$ cat src/rtl/cipher_pkg.sv
// Shared types and defaults for the pixel XOR stream-cipher engine.
// Provides the FSM state enum, mode encodings and default geometry.
package cipher_pkg;

    typedef enum logic [1:0] {
        IDLE,
        RUN,
        FLUSH,
        DONE
    } state_t;

    localparam logic MODE_ENC = 1'b0;
    localparam logic MODE_DEC = 1'b1;

    localparam int DEF_NUM_CH = 3;
    localparam int DEF_DATA_W = 8;
    localparam int DEF_DEPTH  = 16384;

endpackage

$ cat src/rtl/pixel_xor_cipher_if.sv
// Bus bundle for pixel_xor_cipher: frame control, keystream handshake,
// frame-buffer read/write ports and status. slave = engine, master = user.
interface pixel_xor_cipher_if
    import cipher_pkg::*;
#(
    parameter int NUM_CH = DEF_NUM_CH,
    parameter int DATA_W = DEF_DATA_W,
    parameter int DEPTH  = DEF_DEPTH
) ();
    localparam int W      = NUM_CH * DATA_W;
    localparam int ADDR_W = $clog2(DEPTH);

    logic              start;
    logic              mode;
    logic              chain_en;
    logic [W-1:0]      iv;
    logic [ADDR_W:0]   length;
    logic              ks_valid;
    logic [W-1:0]      ks_data;
    logic              ks_ready;
    logic              rd_en;
    logic [ADDR_W-1:0] rd_addr;
    logic [W-1:0]      rd_data;
    logic              wr_en;
    logic [ADDR_W-1:0] wr_addr;
    logic [W-1:0]      wr_data;
    logic              busy;
    logic              done;
    logic              err;

    modport master (
        output start, mode, chain_en, iv, length,
        output ks_valid, ks_data, rd_data,
        input  ks_ready, rd_en, rd_addr,
        input  wr_en, wr_addr, wr_data,
        input  busy, done, err
    );

    modport slave (
        input  start, mode, chain_en, iv, length,
        input  ks_valid, ks_data, rd_data,
        output ks_ready, rd_en, rd_addr,
        output wr_en, wr_addr, wr_data,
        output busy, done, err
    );

endinterface

$ cat src/rtl/xor_chain_lane.sv
// One channel of the compute stage: out = d ^ k (^ chain when enabled).
// Ports: load_i reloads chain from iv_i; step_i advances chain on a write.
module xor_chain_lane
    import cipher_pkg::*;
#(
    parameter int DATA_W = DEF_DATA_W
) (
    input  logic              clk,
    input  logic              rst,
    input  logic              load_i,
    input  logic              step_i,
    input  logic              chain_en_i,
    input  logic              mode_i,
    input  logic [DATA_W-1:0] iv_i,
    input  logic [DATA_W-1:0] d_i,
    input  logic [DATA_W-1:0] k_i,
    output logic [DATA_W-1:0] out_o
);
    logic [DATA_W-1:0] chain_q;
    logic [DATA_W-1:0] chain_d;
    logic [DATA_W-1:0] out;

    // Decrypt chains on the incoming ciphertext, encrypt on its own output,
    // so both directions carry the same ciphertext history.
    always_comb begin
        out     = d_i ^ k_i;
        chain_d = chain_q;
        if (chain_en_i) begin
            out = out ^ chain_q;
        end
        if (load_i) begin
            chain_d = iv_i;
        end else if (step_i && chain_en_i) begin
            chain_d = (mode_i == MODE_DEC) ? d_i : out;
        end
    end

    always_ff @(posedge clk or posedge rst) begin
        if (rst) begin
            chain_q <= '0;
        end else begin
            chain_q <= chain_d;
        end
    end

    assign out_o = out;

endmodule

$ cat src/rtl/pixel_xor_cipher.sv
// Frame-walking XOR stream cipher: one keystream word per pixel, 1-cycle
// read-to-write pipeline. Ports: clk, rst (async, high), cif (slave bus).
module pixel_xor_cipher
    import cipher_pkg::*;
#(
    parameter int NUM_CH = DEF_NUM_CH,
    parameter int DATA_W = DEF_DATA_W,
    parameter int DEPTH  = DEF_DEPTH
) (
    input  logic                clk,
    input  logic                rst,
    pixel_xor_cipher_if.slave   cif
);
    localparam int W      = NUM_CH * DATA_W;
    localparam int ADDR_W = $clog2(DEPTH);
    localparam logic [ADDR_W:0] DEPTH_L = (ADDR_W + 1)'(DEPTH);

    state_t            state_q, state_d;
    logic              mode_q, mode_d;
    logic              cen_q, cen_d;
    logic [ADDR_W:0]   len_q, len_d;
    logic [ADDR_W:0]   issue_q, issue_d;
    logic [W-1:0]      ks_q, ks_d;
    logic              wr_en_q, wr_en_d;
    logic [ADDR_W-1:0] wr_addr_q, wr_addr_d;
    logic [W-1:0]      lane_out;

    logic idle_like;
    logic len_ok;
    logic accept;
    logic issue;

    assign idle_like = (state_q == IDLE) || (state_q == DONE);
    assign len_ok    = (cif.length != '0) && (cif.length <= DEPTH_L);
    assign accept    = idle_like && cif.start && len_ok;
    assign issue     = (state_q == RUN) && cif.ks_valid;

    always_comb begin
        state_d   = state_q;
        mode_d    = mode_q;
        cen_d     = cen_q;
        len_d     = len_q;
        issue_d   = issue_q;
        ks_d      = ks_q;
        wr_en_d   = issue;
        wr_addr_d = wr_addr_q;
        unique case (state_q)
            IDLE, DONE: begin
                if (accept) begin
                    mode_d  = cif.mode;
                    cen_d   = cif.chain_en;
                    len_d   = cif.length;
                    issue_d = '0;
                    state_d = RUN;
                end
            end
            RUN: begin
                if (issue) begin
                    ks_d      = cif.ks_data;
                    issue_d   = issue_q + 1'b1;
                    wr_addr_d = issue_q[ADDR_W-1:0];
                    if (issue_q == len_q - 1'b1) begin
                        state_d = FLUSH;
                    end
                end
            end
            FLUSH: begin
                if (wr_en_q) begin
                    state_d = DONE;
                end
            end
            default: state_d = IDLE;
        endcase
    end

    always_ff @(posedge clk or posedge rst) begin
        if (rst) begin
            state_q   <= IDLE;
            mode_q    <= MODE_ENC;
            cen_q     <= 1'b0;
            len_q     <= '0;
            issue_q   <= '0;
            ks_q      <= '0;
            wr_en_q   <= 1'b0;
            wr_addr_q <= '0;
        end else begin
            state_q   <= state_d;
            mode_q    <= mode_d;
            cen_q     <= cen_d;
            len_q     <= len_d;
            issue_q   <= issue_d;
            ks_q      <= ks_d;
            wr_en_q   <= wr_en_d;
            wr_addr_q <= wr_addr_d;
        end
    end

    for (genvar g = 0; g < NUM_CH; g++) begin : g_lane
        xor_chain_lane #(
            .DATA_W (DATA_W)
        ) u_lane (
            .clk        (clk),
            .rst        (rst),
            .load_i     (accept),
            .step_i     (wr_en_q),
            .chain_en_i (cen_q),
            .mode_i     (mode_q),
            .iv_i       (cif.iv[g*DATA_W +: DATA_W]),
            .d_i        (cif.rd_data[g*DATA_W +: DATA_W]),
            .k_i        (ks_q[g*DATA_W +: DATA_W]),
            .out_o      (lane_out[g*DATA_W +: DATA_W])
        );
    end

    assign cif.ks_ready = issue;
    assign cif.rd_en    = issue;
    assign cif.rd_addr  = issue_q[ADDR_W-1:0];
    assign cif.wr_en    = wr_en_q;
    assign cif.wr_addr  = wr_addr_q;
    // Gated so the write bus reads 0 whenever no write is in flight.
    assign cif.wr_data  = wr_en_q ? lane_out : '0;
    assign cif.busy     = (state_q == RUN) || (state_q == FLUSH);
    assign cif.done     = (state_q == DONE);
    assign cif.err      = idle_like && cif.start && !len_ok;

endmodule

$ cat src/flat_wrapper.sv
// flat-port wrapper written by rule: the top's interface ports become plain ports
module pixel_xor_cipher_flat import cipher_pkg::*;
#(
    parameter int NUM_CH = DEF_NUM_CH,
    parameter int DATA_W = DEF_DATA_W,
    parameter int DEPTH  = DEF_DEPTH
)
  (clk, rst, cif_start, cif_mode, cif_chain_en, cif_iv, cif_length, cif_ks_valid, cif_ks_data, cif_rd_data, cif_ks_ready, cif_rd_en, cif_rd_addr, cif_wr_en, cif_wr_addr, cif_wr_data, cif_busy, cif_done, cif_err);
  pixel_xor_cipher_if #(.NUM_CH(NUM_CH), .DATA_W(DATA_W), .DEPTH(DEPTH)) cif_i ();
  input  logic clk;
  input  logic rst;
  input wire logic [$bits(cif_i.start)-1:0] cif_start;
  input wire logic [$bits(cif_i.mode)-1:0] cif_mode;
  input wire logic [$bits(cif_i.chain_en)-1:0] cif_chain_en;
  input wire logic [$bits(cif_i.iv)-1:0] cif_iv;
  input wire logic [$bits(cif_i.length)-1:0] cif_length;
  input wire logic [$bits(cif_i.ks_valid)-1:0] cif_ks_valid;
  input wire logic [$bits(cif_i.ks_data)-1:0] cif_ks_data;
  input wire logic [$bits(cif_i.rd_data)-1:0] cif_rd_data;
  output wire logic [$bits(cif_i.ks_ready)-1:0] cif_ks_ready;
  output wire logic [$bits(cif_i.rd_en)-1:0] cif_rd_en;
  output wire logic [$bits(cif_i.rd_addr)-1:0] cif_rd_addr;
  output wire logic [$bits(cif_i.wr_en)-1:0] cif_wr_en;
  output wire logic [$bits(cif_i.wr_addr)-1:0] cif_wr_addr;
  output wire logic [$bits(cif_i.wr_data)-1:0] cif_wr_data;
  output wire logic [$bits(cif_i.busy)-1:0] cif_busy;
  output wire logic [$bits(cif_i.done)-1:0] cif_done;
  output wire logic [$bits(cif_i.err)-1:0] cif_err;
  assign cif_i.start = cif_start;
  assign cif_i.mode = cif_mode;
  assign cif_i.chain_en = cif_chain_en;
  assign cif_i.iv = cif_iv;
  assign cif_i.length = cif_length;
  assign cif_i.ks_valid = cif_ks_valid;
  assign cif_i.ks_data = cif_ks_data;
  assign cif_i.rd_data = cif_rd_data;
  assign cif_ks_ready = cif_i.ks_ready;
  assign cif_rd_en = cif_i.rd_en;
  assign cif_rd_addr = cif_i.rd_addr;
  assign cif_wr_en = cif_i.wr_en;
  assign cif_wr_addr = cif_i.wr_addr;
  assign cif_wr_data = cif_i.wr_data;
  assign cif_busy = cif_i.busy;
  assign cif_done = cif_i.done;
  assign cif_err = cif_i.err;
  pixel_xor_cipher #(.NUM_CH(NUM_CH), .DATA_W(DATA_W), .DEPTH(DEPTH)) u_core (.clk(clk), .rst(rst), .cif(cif_i));
endmodule
$ cat config.mk
export PLATFORM = asap7
export DESIGN_NAME = pixel_xor_cipher_flat
export DESIGN_NICKNAME = d
export VERILOG_FILES = /design/src/rtl/cipher_pkg.sv /design/src/rtl/pixel_xor_cipher_if.sv /design/src/rtl/xor_chain_lane.sv /design/src/rtl/pixel_xor_cipher.sv /design/src/flat_wrapper.sv
export SDC_FILE = /design/constraint.sdc
export NUM_CORES = 1
export LEC_CHECK = 0
export CAP_MARGIN = 40
export CORE_MARGIN = 1.2
export CORE_UTILIZATION = 55
export CORNER = TC
export CTS_CLUSTER_DIAMETER = 30
export DETAILED_ROUTE_END_ITERATION = 16
export DONT_BUFFER_PORTS = 1
export PLACE_DENSITY = 0.73
export SKIP_CTS_REPAIR_TIMING = 1
export SYNTH_ARGS = -nofsm -noshare
export SYNTH_HDL_FRONTEND = slang
export SYNTH_HIERARCHICAL = 1
export SYNTH_MINIMUM_KEEP_SIZE = 0
export SYNTH_SLANG_ARGS = --single-unit
$ cat constraint.sdc
# times in ps, capacitances in fF
create_clock -name clk -period 950 [get_ports clk]
set_clock_uncertainty 5 [all_clocks]
set_input_delay 47.5 -clock clk [delete_from_list [all_inputs] [get_ports clk]]
set_output_delay 47.5 -clock clk [all_outputs]
set_load 1 [all_outputs]
$ cat asap7_excerpts/config.mk
# Some lines of asap7/config.mk
# A value set with ?= is a default, which the design's own settings replace.
export DONT_USE_CELLS          = *x1p*_ASAP7* *xp*_ASAP7*
export DONT_USE_CELLS          += SDF* ICG*
export IO_PLACER_H             ?= M4
export IO_PLACER_V             ?= M5
export MIN_ROUTING_LAYER       ?= M2
export MIN_CLK_ROUTING_LAYER   ?= M4
export MAX_ROUTING_LAYER       ?= M7
$ cat asap7_excerpts/tech.lef
# Some lines of asap7/lef/asap7_tech_1x_201209.lef
LAYER M1
  TYPE ROUTING ;
  DIRECTION VERTICAL ;
  PITCH 0.036 ;
  WIDTH 0.018 ;
END M1
LAYER M2
  TYPE ROUTING ;
  DIRECTION HORIZONTAL ;
  WIDTH 0.018 ;
  PITCH 0.045 0.036 ;
END M2
LAYER M3
  TYPE ROUTING ;
  DIRECTION VERTICAL ;
  PITCH 0.036 ;
  WIDTH 0.018 ;
END M3
LAYER M4
  TYPE ROUTING ;
  DIRECTION HORIZONTAL ;
  PITCH 0.048 ;
  WIDTH 0.024 ;
END M4
LAYER M5
  TYPE ROUTING ;
  DIRECTION VERTICAL ;
  PITCH 0.048 ;
  WIDTH 0.024 ;
END M5
LAYER M6
  TYPE ROUTING ;
  DIRECTION HORIZONTAL ;
  PITCH 0.064 ;
  WIDTH 0.032 ;
END M6
LAYER M7
  TYPE ROUTING ;
  DIRECTION VERTICAL ;
  PITCH 0.064 ;
  WIDTH 0.032 ;
  TYPE ROUTING ;
  DIRECTION VERTICAL ;
END M7
# Some lines of asap7/lef/asap7sc7p5t_28_R_1x_220121a.lef
SITE asap7sc7p5t
  CLASS CORE ;
  SIZE 0.054 BY 0.270 ;
END asap7sc7p5t
$ cat asap7_excerpts/setRC.tcl
# Some lines of asap7/setRC.tcl
# Resistance in kohm and capacitance in fF, per um of wire. Final timing uses extracted values instead.
set_layer_rc -layer M2 -resistance 4.62311E-02 -capacitance 1.84542E-01
set_layer_rc -layer M3 -resistance 3.63251E-02 -capacitance 1.53955E-01
set_layer_rc -layer M4 -resistance 2.03083E-02 -capacitance 1.89434E-01
set_layer_rc -layer M5 -resistance 1.93005E-02 -capacitance 1.71593E-01
set_layer_rc -layer M6 -resistance 1.18619E-02 -capacitance 1.76146E-01
set_layer_rc -layer M7 -resistance 1.25311E-02 -capacitance 1.47030E-01
set_wire_rc -signal -resistance 3.23151E-02 -capacitance 1.73323E-01
set_wire_rc -clock -resistance 5.13971E-02 -capacitance 1.44549E-01
$ cat asap7_excerpts/cells.lib
/* Excerpt of the cell library that the flow read, with its values unchanged. It holds, for a
   selection of cell families, the type with the most total area after synthesis of run 1. Some
   cells of the worst setup path after synthesis of run 1 are included. Some of that path's arcs
   have their delay table, with only the index points near the path's slews and loads. Where several
   tables fit an arc's edges, the slowest sets its delay; tables that set no delay on this path are
   left out. Further tables are examples, with their first few index points only. All files have the
   units and conditions of the first. Everything else is left out. */
/* asap7/lib/NLDM/asap7sc7p5t_INVBUF_RVT_TT_nldm_220122.lib.gz */
library (asap7sc7p5t_INVBUF_RVT_TT_nldm_211120) {
  delay_model : table_lookup;
  capacitive_load_unit (1,ff);
  leakage_power_unit : "1pW";
  time_unit : "1ps";
  voltage_unit : "1V";
  nom_temperature : 25;
  nom_voltage : 0.7;
  operating_conditions (PVT_0P7V_25C) {
    process : 1;
    temperature : 25;
    voltage : 0.7;
  }
  lu_table_template (delay_template_7x7_x1) {
    variable_1 : input_net_transition;
    variable_2 : total_output_net_capacitance;
  }
  cell (BUFx12f_ASAP7_75t_R) {
    area : 0.26244;
    pin (Y) {
      direction : output;
      function : "A";
      timing () {
        related_pin : "A";
        timing_sense : positive_unate;
        timing_type : combinational;
        cell_fall (delay_template_7x7_x1) {
          index_1 ("40, 80, 160, 320");
          index_2 ("5.76, 11.52");
          values ( \
            "27.5888, 30.0249", \
            "35.7581, 38.3931", \
            "46.9161, 49.8208", \
            "62.2664, 65.6266" \
          );
        }
      }
    }
    pin (A) {
      direction : input;
      capacitance : 2.34288;
      rise_capacitance : 2.34288;
      fall_capacitance : 2.34141;
    }
  }
  cell (INVx1_ASAP7_75t_R) {
    area : 0.04374;
    pin (Y) {
      direction : output;
      function : "!A";
      timing () {
        related_pin : "A";
        timing_sense : negative_unate;
        timing_type : combinational;
        cell_fall (delay_template_7x7_x1) {
          index_1 ("10, 20, 40, 80");
          index_2 ("5.76, 11.52, 23.04");
          values ( \
            "24.1492, 42.761, 80.0613", \
            "27.697, 46.399, 83.5346", \
            "35.049, 53.655, 90.7296", \
            "47.1425, 68.0362, 105.158" \
          );
        }
      }
    }
    pin (A) {
      direction : input;
      capacitance : 0.619928;
      rise_capacitance : 0.619928;
      fall_capacitance : 0.619647;
    }
  }
}
/* asap7/lib/NLDM/asap7sc7p5t_OA_RVT_TT_nldm_211120.lib.gz */
library (asap7sc7p5t_OA_RVT_TT_nldm_211120) {
  cell (OA21x2_ASAP7_75t_R) {
    area : 0.10206;
    leakage_power () {
      value : 177.822;
    }
    pin (Y) {
      direction : output;
      function : "(A1 * B) + (A2 * B)";
    }
    pin (A1) {
      direction : input;
      capacitance : 0.554684;
      rise_capacitance : 0.547145;
      fall_capacitance : 0.554684;
    }
    pin (A2) {
      direction : input;
      capacitance : 0.584891;
      rise_capacitance : 0.583924;
      fall_capacitance : 0.584891;
    }
    pin (B) {
      direction : input;
      capacitance : 0.572654;
      rise_capacitance : 0.572654;
      fall_capacitance : 0.565111;
    }
  }
}
/* asap7/lib/NLDM/asap7sc7p5t_SEQ_RVT_TT_nldm_220123.lib */
library (asap7sc7p5t_SEQ_RVT_TT_nldm_220123) {
  power_lut_template (passive_power_template_7x1) {
    variable_1 : input_transition_time;
  }
  cell (DFFASRHQNx1_ASAP7_75t_R) {
    area : 0.37908;
    leakage_power () {
      value : 288.555;
    }
    pin (QN) {
      direction : output;
      function : "IQN";
    }
    pin (CLK) {
      direction : input;
      capacitance : 0.462899;
      rise_capacitance : 0.462899;
      fall_capacitance : 0.461096;
      internal_power () {
        when : "(!D * !RESETN * !SETN * !QN)";
        rise_power (passive_power_template_7x1) {
          index_1 ("5, 10, 20");
          values ( \
            "0.267014, 0.264108, 0.259228" \
          );
        }
      }
    }
    pin (D) {
      direction : input;
      capacitance : 0.561679;
      rise_capacitance : 0.561679;
      fall_capacitance : 0.558755;
    }
    pin (RESETN) {
      direction : input;
      capacitance : 0.73979;
      rise_capacitance : 0.73979;
      fall_capacitance : 0.737324;
    }
    pin (SETN) {
      direction : input;
      capacitance : 1.07945;
      rise_capacitance : 1.07724;
      fall_capacitance : 1.07945;
    }
    ff (IQN,IQNN) {
      clear : "!SETN";
      clocked_on : "CLK";
      next_state : "!D";
      preset : "!RESETN";
    }
  }
}
/* asap7/lib/NLDM/asap7sc7p5t_SIMPLE_RVT_TT_nldm_211120.lib.gz */
library (asap7sc7p5t_SIMPLE_RVT_TT_nldm_211120) {
  lu_table_template (delay_template_7x7_x1) {
    variable_1 : input_net_transition;
    variable_2 : total_output_net_capacitance;
  }
  power_lut_template (power_template_7x7_x1) {
    variable_1 : input_transition_time;
    variable_2 : total_output_net_capacitance;
  }
  cell (AND4x2_ASAP7_75t_R) {
    area : 0.11664;
    pin (Y) {
      direction : output;
      function : "(A * B * C * D)";
      timing () {
        related_pin : "B";
        timing_sense : positive_unate;
        timing_type : combinational;
        cell_rise (delay_template_7x7_x1) {
          index_1 ("5, 10");
          index_2 ("1.44, 2.88, 5.76");
          values ( \
            "34.2603, 38.9979, 46.6861", \
            "35.3562, 40.0818, 47.7807" \
          );
        }
      }
    }
    pin (A) {
      direction : input;
      capacitance : 0.594102;
      rise_capacitance : 0.593134;
      fall_capacitance : 0.594102;
    }
    pin (B) {
      direction : input;
      capacitance : 0.551155;
      rise_capacitance : 0.551155;
      fall_capacitance : 0.540222;
    }
    pin (C) {
      direction : input;
      capacitance : 0.548683;
      rise_capacitance : 0.548683;
      fall_capacitance : 0.536434;
    }
    pin (D) {
      direction : input;
      capacitance : 0.565816;
      rise_capacitance : 0.565816;
      fall_capacitance : 0.553128;
    }
  }
  cell (XNOR2x2_ASAP7_75t_R) {
    area : 0.16038;
    leakage_power () {
      value : 236.537;
    }
    pin (Y) {
      direction : output;
      function : "(A * B) + (!A * !B)";
      internal_power () {
        related_pin : "B";
        when : "!A";
        rise_power (power_template_7x7_x1) {
          index_1 ("5, 10");
          index_2 ("1.44, 2.88, 5.76");
          values ( \
            "0.489691, 0.497529, 0.505231", \
            "0.485732, 0.493245, 0.500665" \
          );
        }
      }
    }
    pin (A) {
      direction : input;
      capacitance : 0.972655;
      rise_capacitance : 0.968393;
      fall_capacitance : 0.972655;
    }
    pin (B) {
      direction : input;
      capacitance : 0.940348;
      rise_capacitance : 0.940348;
      fall_capacitance : 0.83577;
    }
  }
  cell (XOR2x2_ASAP7_75t_R) {
    area : 0.16038;
    pin (Y) {
      direction : output;
      function : "(A * !B) + (!A * B)";
      timing () {
        related_pin : "B";
        timing_sense : positive_unate;
        timing_type : combinational;
        when : "!A";
        cell_fall (delay_template_7x7_x1) {
          index_1 ("20, 40");
          index_2 ("1.44, 2.88, 5.76");
          values ( \
            "30.3008, 33.9203, 39.8273", \
            "35.2004, 38.8317, 44.7506" \
          );
        }
      }
    }
    pin (A) {
      direction : input;
      capacitance : 0.920837;
      rise_capacitance : 0.839147;
      fall_capacitance : 0.920837;
    }
    pin (B) {
      direction : input;
      capacitance : 0.972031;
      rise_capacitance : 0.972031;
      fall_capacitance : 0.964337;
    }
  }
}
[Yosys cells after proc, flatten, opt, wreduce, memory -nomap -nowiden]
Index checks and enable logic that the tools add are counted.
Word-level totals
  output and inout port bits: 58
  bits of input ports: 93
  bits in registers: 97
Cells by class
  equality and inequality tests: 8
  mux-type cells: 21
  $lt $le $gt $ge: 1
  reduce and logical (&&, ||, !) cells: 18
  bitwise operators: 6
  add/sub/neg operators: 2
Operators by type and width (count)
  $mux W8: 12
  $xor A8 B8 Y8: 6
  $mux W15: 2
  $pmux W15 S2: 1
  $mux W24: 1
  $add A15 B1 Y15 const B: 1
  $eq A15 B15 Y1: 1
  $le A15 B15 Y1 const B: 1
  $reduce_bool A15 Y1: 1
  $sub A15 B1 Y15 const B: 1
  $mux W2: 4
  $logic_and A1 B1 Y1: 6
  $ne A2 B1 Y1 const B: 3
  $pmux W2 S3: 1
  $eq A2 B2 Y1 const B: 2
  $reduce_and A2 Y1: 2
  $reduce_and A4 Y1: 1
  $reduce_bool A2 Y1: 2
  $reduce_and A3 Y1: 1
  $eq A2 B1 Y1 const B: 1
  $logic_not A2 Y1: 1
  $logic_or A1 B1 Y1: 2
  $ne A2 B2 Y1 const B: 1
  $reduce_or A2 Y1: 1
  $logic_not A1 Y1: 1

[Logic depth before layout (Yosys ltp)]
Gate-level depths: netlist of run 1.
  depth in word-level cells: 6
  gate-level depth with buffers: 10

[Cells and area by module]
The synthesis of run 1 kept the hierarchy.
Modules (own cells, without submodules)
  pixel_xor_cipher: times used 1, area each 60.551 µm², cells each 438
  xor_chain_lane: times used 3, area each 10.658 µm², cells each 74

[Worst setup path after synthesis of run 1]
No wires, ideal clock.
  kind: input-to-reg
  from: in cif_length[13]
  to: reg u_core.g_lane[0].u_lane.chain_q[0]
  arrival: 384.9 ps
  path slack: 541.3 ps
  buffers on the path: 1
  cell stages on the path: 10
  data required time: 926.2 ps
  path through: OR4x1 -> OR4x1 -> XOR2x2 -> NAND2x1 -> INVx1 -> BUFx12f -> INVx4 -> AND4x2 -> AO222x2 -> AO21x2
Between the ends
  longest elaborated chain between the ends: 4
Ends and longest elaborated chain
  start, declared: RTL line flat_wrapper.sv:16  | input wire logic [$bits(cif_i.length)-1:0] cif_length;
  $le A15 B15 Y1 or $reduce_bool A15 Y1 (tied branches): RTL line pixel_xor_cipher.sv:34  | assign len_ok = (cif.length != '0) && (cif.length <= DEPTH_L);
  $logic_and A1 B1 Y1 (*): RTL line pixel_xor_cipher.sv:34
  $logic_and A1 B1 Y1 (*): RTL line pixel_xor_cipher.sv:35  | assign accept = idle_like && cif.start && len_ok;
  via u_core.accept: RTL line pixel_xor_cipher.sv:30  | logic accept;
  $mux W8 or $reduce_bool A2 Y1 (tied branches)
  end signal, assigned: RTL line xor_chain_lane.sv:42  | chain_q <= chain_d;
  end, declared: RTL line xor_chain_lane.sv:19  | logic [DATA_W-1:0] chain_q;
Mark *: on every way through the listed nets, which the timed path passes. The rest lies on a longest branch.
A chain may end at the register's enable or synchronous reset.

[Worst setup path after layout of run 1]
  from: reg u_core.state_q[0]
  to: reg u_core.g_lane[1].u_lane.chain_q[2]
Between the ends
  longest elaborated chain between the ends: 5
Ends and longest elaborated chain
  start, declared: RTL line pixel_xor_cipher.sv:18  | state_t state_q, state_d;
  start signal, assigned: RTL line pixel_xor_cipher.sv:87  | state_q <= state_d;
  $eq A2 B2 Y1 or $logic_not A2 Y1 (tied branches): RTL line pixel_xor_cipher.sv:33  | assign idle_like = (state_q == IDLE) || (state_q == DONE);
  $logic_or A1 B1 Y1 (*): RTL line pixel_xor_cipher.sv:33
  $logic_and A1 B1 Y1 (*) (2 in a row): RTL line pixel_xor_cipher.sv:35
  via u_core.accept: RTL line pixel_xor_cipher.sv:30
  $mux W8 or $reduce_bool A2 Y1 (tied branches)
  end signal, assigned: RTL line xor_chain_lane.sv:42
  end, declared: RTL line xor_chain_lane.sv:19
Marks and branches as above.

[The excerpt's cells in the synthesized netlist of run 1]
Cells by type
  DFFASRHQNx1: count 97, area 36.771 µm²
  XNOR2x2: count 67, area 10.745 µm²
  OA21x2: count 59, area 6.022 µm²
  INVx1: count 96, area 4.199 µm²
  XOR2x2: count 6, area 0.962 µm²
  BUFx12f: count 3, area 0.787 µm²
  AND4x2: count 6, area 0.700 µm²
  types not in the excerpt (26): count 326, area 32.338 µm²
  all cells: count 660, area 92.525 µm²

[Cell delays on the worst setup path before layout of run 1]
No wires, ideal clock.
Start of the path
  kind: input-to-reg
  arrival at the input port: 47.5 ps
Arc by arc
  OR4x1: pins D->Y, transitions fall->fall, slew at the input 0.0 ps, fanout 1, load capacitance 0.57 fF, cell delay 34.8 ps, output arrival 82.3 ps
  OR4x1: pins D->Y, transitions fall->fall, slew at the input 12.9 ps, fanout 4, load capacitance 3.71 fF, cell delay 52.1 ps, output arrival 134.4 ps
  XOR2x2: pins B->Y, transitions fall->fall, slew at the input 34.0 ps, fanout 4, load capacitance 2.64 fF, cell delay 36.8 ps, output arrival 171.2 ps
  NAND2x1: pins B->Y, transitions fall->rise, slew at the input 16.2 ps, fanout 6, load capacitance 3.09 fF, cell delay 22.1 ps, output arrival 193.3 ps
  INVx1: pins A->Y, transitions rise->fall, slew at the input 34.8 ps, fanout 11, load capacitance 12.68 fF, cell delay 55.5 ps, output arrival 248.8 ps
  BUFx12f: pins A->Y, transitions fall->fall, slew at the input 87.4 ps, fanout 8, load capacitance 9.61 fF, cell delay 38.6 ps, output arrival 287.4 ps
  INVx4: pins A->Y, transitions fall->rise, slew at the input 14.0 ps, fanout 2, load capacitance 1.10 fF, cell delay 7.5 ps, output arrival 294.8 ps
  AND4x2: pins B->Y, transitions rise->rise, slew at the input 6.9 ps, fanout 8, load capacitance 4.71 fF, cell delay 44.3 ps, output arrival 339.1 ps
  AO222x2: pins C1->Y, transitions rise->rise, slew at the input 31.8 ps, fanout 1, load capacitance 0.57 fF, cell delay 30.2 ps, output arrival 369.3 ps
  AO21x2: pins B->Y, transitions rise->rise, slew at the input 10.7 ps, fanout 1, load capacitance 0.56 fF, cell delay 15.7 ps, output arrival 384.9 ps
End of the path
  arrival: 384.9 ps
  data required time: 926.2 ps
  path slack: 541.3 ps

==> impl_metrics.ini, run 1 <==
[clocking]
htree_levels = 3
clkSlewWorstSetupHoldPaths_ps = 31
clk_path_buf_depth = 2
cts_made_buffers = 9
clkSinkCount = 97
clock_latency_ps = 67
cts_root_buf = BUFx4
cts_tree = done

[critical_path]
regToRegStartpoint = u_core/state_q[0]
cp-startpoint = u_core/state_q[0]
worstSetupEndpointType = flip-flop
crit_family = buffers and inverters
path_class = flip-flop to flip-flop
crit_fanout = 40
cp_slowest_stage_delay_ps = 109
cp_num_buf_inv = 3
cp-start-kind = flip-flop
r2r_end = u_core/g_lane[1].u_lane/chain_q[2]
crit_cells = 8
endpoint = u_core/g_lane[1].u_lane/chain_q[2]
cp_data_arrival_time_ps = 583
path_cells = XNOR2x2 -> AND2x2 -> NAND2x1 -> INVx2 -> BUFx3 -> AO222x2 -> BUFx2 -> AO21x2
critPathSlowestCell = INVx2
r2r.worst_path.cells = 8
critPathRequiredTime_ps = 1008
rrSetupSlack_ps = 425

[synth]
synthArstFlopShare_pct = 100
synthFlopType = DFFASRHQNx1
ys_seq_area_share_pct = 39.7
synth_cell_types = 33
synth_most_common_cell = DFFASRHQNx1
synth.top_cell.area_share_pct = 39.7
avgSynthCellArea_um2 = 0.140
synth_seq_cells = 97
synthTopCellsByCount = DFFASRHQNx1 (97), INVx1 (96), XNOR2x2 (67), OA21x2 (59), AND2x2 (50)
yosys_warnings = 36
syn_inst = 660
yosysTopAreaCell = DFFASRHQNx1
ys_top_cells_by_area = DFFASRHQNx1 (40%), XNOR2x2 (12%), OA21x2 (6.5%)
synth_area_um2 = 92.5

[pwr]
leakage_nw = 71.0
power_density_mw_per_mm2 = 7110
ir_worst_vdd_mv = 1.63

[timing]
setup_viol = 0
finalCritPeriodShare_pct = 55.3
slew_viol_final = 0
min_period_ps = 525
worst_slew_pin_slew_ps = 254
finalWorstSetupSlack_ps = 425
max_slew_margin_pct = 20.7
finalSetupTns_ps = 0
rsz0062_at_grt = no
hold_viol_final = 0
fmax_ghz = 1.90

[routing]
dr_wl_m4_um = 241
firstDrtPassIters = 4
wl_m2_um = 679
drc = 0
wl_per_cell_um = 2.21
viasPerCell = 7.04
ant_nets = 0
wl_mm = 2.03
wl_m3_um = 973
vias = 6471
initialDrtViolationCount = 185

[global_routing]
grt_pass1_vias = 5571
grt_usage_pct = 9.91
grt_max_degree = 58
grt_pass1_wl_mm = 2.90
grt.overflow.total = 0

[placement]
dpl_worst_slack_ps = 331
place_hpwl_mm = 1.45
port_buffers = 0
gp_congestion = 0.558

[floorplan]
chipHeight_um = 15.4
rows = 47
die_width_um = 15.4
start_util_pct = 56.5
design.die.area_um2 = 236
io_pins = 151
core_area_um2 = 164

[worst_hold_path]
hold_class = primary input to flip-flop

[final_layout]
antenna_cells = 0
nFillCells = 862
nets = 913
drive_gt1_share_pct = 48.8
area_delta_synth_final_pct = 12.4

[job]
max-cap-violations = 0

[outcome]
status = completed
[routing by layer]
metal  part of all wire [%]  vias up  global-route usage [%]
M1                        -     2367                       -
M2                       33     3528                    20.8
M3                       48      481                    19.2
M4                       12       95                    3.31
M5                      6.7        0                    5.47
M6                        0        0                       0
M7                        0        -                       0
[cells by family after synthesis]
group	Yosys count	share of synthesized area, %
simple gates	198	19.6
buf+inv	148	10.0
compound gates	140	17.8
flops	97	39.7
xor+xnor	73	12.7
other cells	4	0.189
[worst register-to-register path, stage delays in order, from the launching register on]
cell,delay [ps]
DFFASRHQNx1,87
XNOR2x2,49
AND2x2,30
NAND2x1,66
INVx2,110
BUFx3,80
AO222x2,53
BUFx2,20
AO21x2,24
[sequential cells by signal, indices dropped and copies added, names as in the netlist]
signal,count
u_core/g_lane.u_lane/chain_q,24
u_core/ks_q,24
u_core/issue_q,15
u_core/len_q,15
u_core/cif.wr_addr,14
u_core/state_q,2
u_core/cen_q,1
u_core/cif.wr_en,1
u_core/mode_q,1
[cells in the final DEF, fill, tap and decap left out]
master	synthesis	final
INVx1	96	93
AND5x1	3	3
AND4x2	6	6
INVx3	0	4
OR2x2	30	30
AND3x1	11	11
AND2x2	50	50
INVx2	0	3
OR5x1	4	4
OAI21x1	10	10
OR3x1	14	14
BUFx3	5	3
AO32x1	1	1
AO222x2	24	24
BUFx2	33	99
NOR3x1	1	1
INVx4	3	6
BUFx10	0	1
AO21x2	25	25
OR4x1	7	7
NAND3x1	3	3
OA211x2	9	9
NAND2x1	35	35
OAI22x1	2	2
AO21x1	5	5
BUFx4	0	9
OA21x2	59	59
AND4x1	5	5
XOR2x2	6	6
NOR2x1	29	29
XNOR2x2	67	67
AO221x1	1	1
AOI21x1	4	4
DFFASRHQNx1	97	97
BUFx6f	8	2
TIEHIx1	4	97
[worst min path at each step]
stage	slack [ps]	depth (start not counted)	from	endpoint
floorplan	38	1	rst	u_core/g_lane[0].u_lane/chain_q[0]
global placement	42	1	rst	u_core/g_lane[1].u_lane/chain_q[2]
detailed placement	43	1	rst	u_core/g_lane[1].u_lane/chain_q[4]
CTS	-36	1	rst	u_core/g_lane[1].u_lane/chain_q[1]
global route	0.2	2	cif_iv[18]	u_core/g_lane[2].u_lane/chain_q[2]
finish	3	2	cif_iv[18]	u_core/g_lane[2].u_lane/chain_q[2]
[where the power goes]
| group | internal [mW] | switching [mW] | leakage (nW) |
|---|---|---|---|
| registers | 0.196 | 0.0477 | 17.2 |
| clock network | 0.0205 | 0.0439 | 1.69 |
| logic | 0.252 | 0.179 | 52.2 |
| total | 0.469 | 0.271 | 71.0 |
[final cells by class]
class	count	area [um2]	share of cell area (%)
repair buffers	105	7.98	7.67
inverters	99	4.51	4.33
clock buffers	9	0.919	0.883
tie cells	97	4.24	4.08
flip-flops and latches	97	36.8	35.3
multi-input cells	411	46.3	44.5
clock inverters	7	0.554	0.533
well taps	94	2.74	2.63
[per-stage QoR]
stage,total power [mW],cell area (um2),util (%),hold slack [ps],cells
2_1_floorplan,0.626,96.6,-,38.1,753
3_3_place_gp,0.638,94.8,57.9,42.2,801
3_5_place_dp,0.646,94.8,57.9,42.7,801
4_1_cts,0.708,96.3,58.8,-35.6,817
5_1_grt,0.766,104,63.5,0.188,919
6_report,0.740,104,63.5,2.75,919
Note: power is estimated with default switching activity, not from simulation.
==> run 2: changes to the inputs <==
Settings changed: PLACE_DENSITY 0.73 to 0.76.
Clock period 950 ps to 420 ps, I/O delays scaled along.
==> run 2 against run 1 <==
  * The run now ends with hold timing unresolved
  * Worst setup slack worse by 400 ps
  * Sequential cell count is the same
  * Fmax is 32% higher
  * Via count rose by 6.6%
  * Worst hold slack worse by 28 ps
  * Non-clock buffer count up 83
  * Global-route usage is 0.13 points higher
  * Sequential power increased by 120%
  * Cell count is 9.0% higher
  * Critical path depth increased by 2
  * Clock power grew to 2.5 times the previous value
  * Sequential share of layout area down 2.2 points
  * Largest power group unchanged
  * Highest routed layer unchanged
==> impl_metrics.ini, run 2 (synthesized netlist as in run 1, its figures left out) <==
[routing]
initialDrtViolationCount = 168
viasPerCell = 6.89
ant_nets = 0
vias = 6901
dr_wl_m4_um = 234
wl_m2_um = 657
firstDrtPassIters = 4
wl_mm = 2.15
wl_per_cell_um = 2.15
wl_m3_mm = 1.13
drc = 0

[clocking]
cts_tree = done
clkSlewWorstSetupHoldPaths_ps = 29
htree_levels = 3
cts_made_buffers = 9
clk_path_buf_depth = 2
clkSinkCount = 97
cts_root_buf = BUFx4
clock_latency_ps = 67

[placement]
place_area_um2 = 96.7
gp_congestion = 0.582
place_hpwl_mm = 1.51
dp_cells = 817
port_buffers = 0
dpl_worst_slack_ps = 53.2

[pwr]
internal_power_mw = 1.16
power_density_mw_per_mm2 = 16300
seqPwrFrac_pct = 29.6
comb_power_share_pct = 61.3
leakage_nw = 79.6
p_sw_uw = 644
clkPwrFrac_pct = 9.1
ir_worst_vdd_mv = 4.37
p_sw_share_pct = 35.7

[job]
max-cap-violations = 0

[timing]
finalWorstSetupSlack_ps = 23.0
max_slew_margin_pct = 66.6
finalCritPeriodShare_pct = 94.5
setup_viol = 0
slew_viol_final = 0
min_period_ps = 397
finalSetupTns_ps = 0
worst_slew_pin_slew_ps = 107
fin_hold_ws_ps = -24.8
rsz0062_at_grt = no
fmax_ghz = 2.52
hold_viol_final = 17

[global_routing]
grt_usage_pct = 10.0
grt_pass1_vias = 5894
grt.overflow.total = 0
grt_pass1_wl_mm = 2.96
grt_max_degree = 45

[final_layout]
nets = 996
final_common_cell = BUFx2
final-instance-count-excl-fill = 1002
final_area_um2 = 111
top_regs = u_core/g_lane.u_lane/chain_q (24), u_core/ks_q (24)
drive_gt1_share_pct = 53.5
antenna_cells = 0
layout_common_cells = BUFx2 (170), DFFASRHQNx1 (97), TIEHIx1 (97)
area_delta_synth_final_pct = 19.8

[worst_hold_path]
hold_class = primary input to flip-flop

[critical_path]
path_class = flip-flop to flip-flop
critPathSlowestCell = DFFASRHQNx1
crit_family = buffers and inverters
critPathRequiredTime_ps = 480
worstSetupEndpointType = flip-flop
cp-start-kind = flip-flop
cp_common_cell = BUFx2
cp_slowest_stage_delay_ps = 87
cp_num_buf_inv = 4
path_cells = XNOR2x2 -> AND2x2 -> NAND2x1 -> INVx2 -> BUFx3 -> NOR2x1 -> AO222x2 -> BUFx2 -> AO21x2 -> BUFx2
crit_fanout = 22
cp_data_arrival_time_ps = 457

[floorplan]
io_pins = 151
die_width_um = 15.4
design.die.area_um2 = 236
chipHeight_um = 15.4
start_util_pct = 56.5
core_area_um2 = 164
rows = 47

[outcome]
violations = hold timing
status = complete, but fails checks
-- run 2: changes by cell type in the layout (fill, tap and decap cells not counted), sizes merged --
cell,delta
BUF,+86
INV,-3
-- run 2: worst paths after layout --
kind                                                            to  cells after the start  slack (ps)                   from
worst max-delay path            u_core/g_lane[2].u_lane/chain_q[6]                     10          23      u_core/state_q[0]
max in group asynchronous                          u_core/len_q[5]                      7         283                    rst
worst min register to register               u_core/cif.wr_addr[3]                      2          70  u_core/cif.wr_addr[3]
min in group asynchronous       u_core/g_lane[2].u_lane/chain_q[2]                      5          19                    rst
worst min-delay path            u_core/g_lane[2].u_lane/chain_q[4]                      2         -25        cif_rd_data[20]
worst max register to register  u_core/g_lane[2].u_lane/chain_q[6]                     10          23      u_core/state_q[0]
-- run 2: cell type report --
class	count	area, um2
Sequential cell	97	36.8
Multi-Input combinational cell	411	46.3
Clock buffer	12	1.40
Inverter	99	4.51
Fill cell	818	52.9
Timing Repair Buffer	188	14.4
Clock inverter	4	0.408
Tie cell	97	4.24
Tap cell	94	2.74
-- run 2: power by group through the flow --
stage                     Sequential (mW)  Clock, mW  Combinational, mW
final                               0.533      0.164               1.11
after detailed placement            0.541          0              0.937
after CTS                           0.532      0.164              0.940
after global placement              0.538          0              0.922
after floorplan                     0.526          0              0.891
after global routing                0.541      0.173               1.15
-- run 2: stage by stage --
stage | utilization [%] | total power, mW
finish | 67.7 | 1.80
global route | 67.7 | 1.87
CTS | 60.2 | 1.64
detailed placement | 59.0 | 1.48
global placement | 58.8 | 1.46
floorplan | - | 1.42
-- run 2: per-layer routing --
layer	part of all wire (%)	global-route usage (%)	up-vias
M3	52	20.2	519
M4	11	3.41	110
M5	6.0	5.40	0
M6	0	0	0
M2	31	20.3	3739
M1	-	-	2533
M7	0	0	-
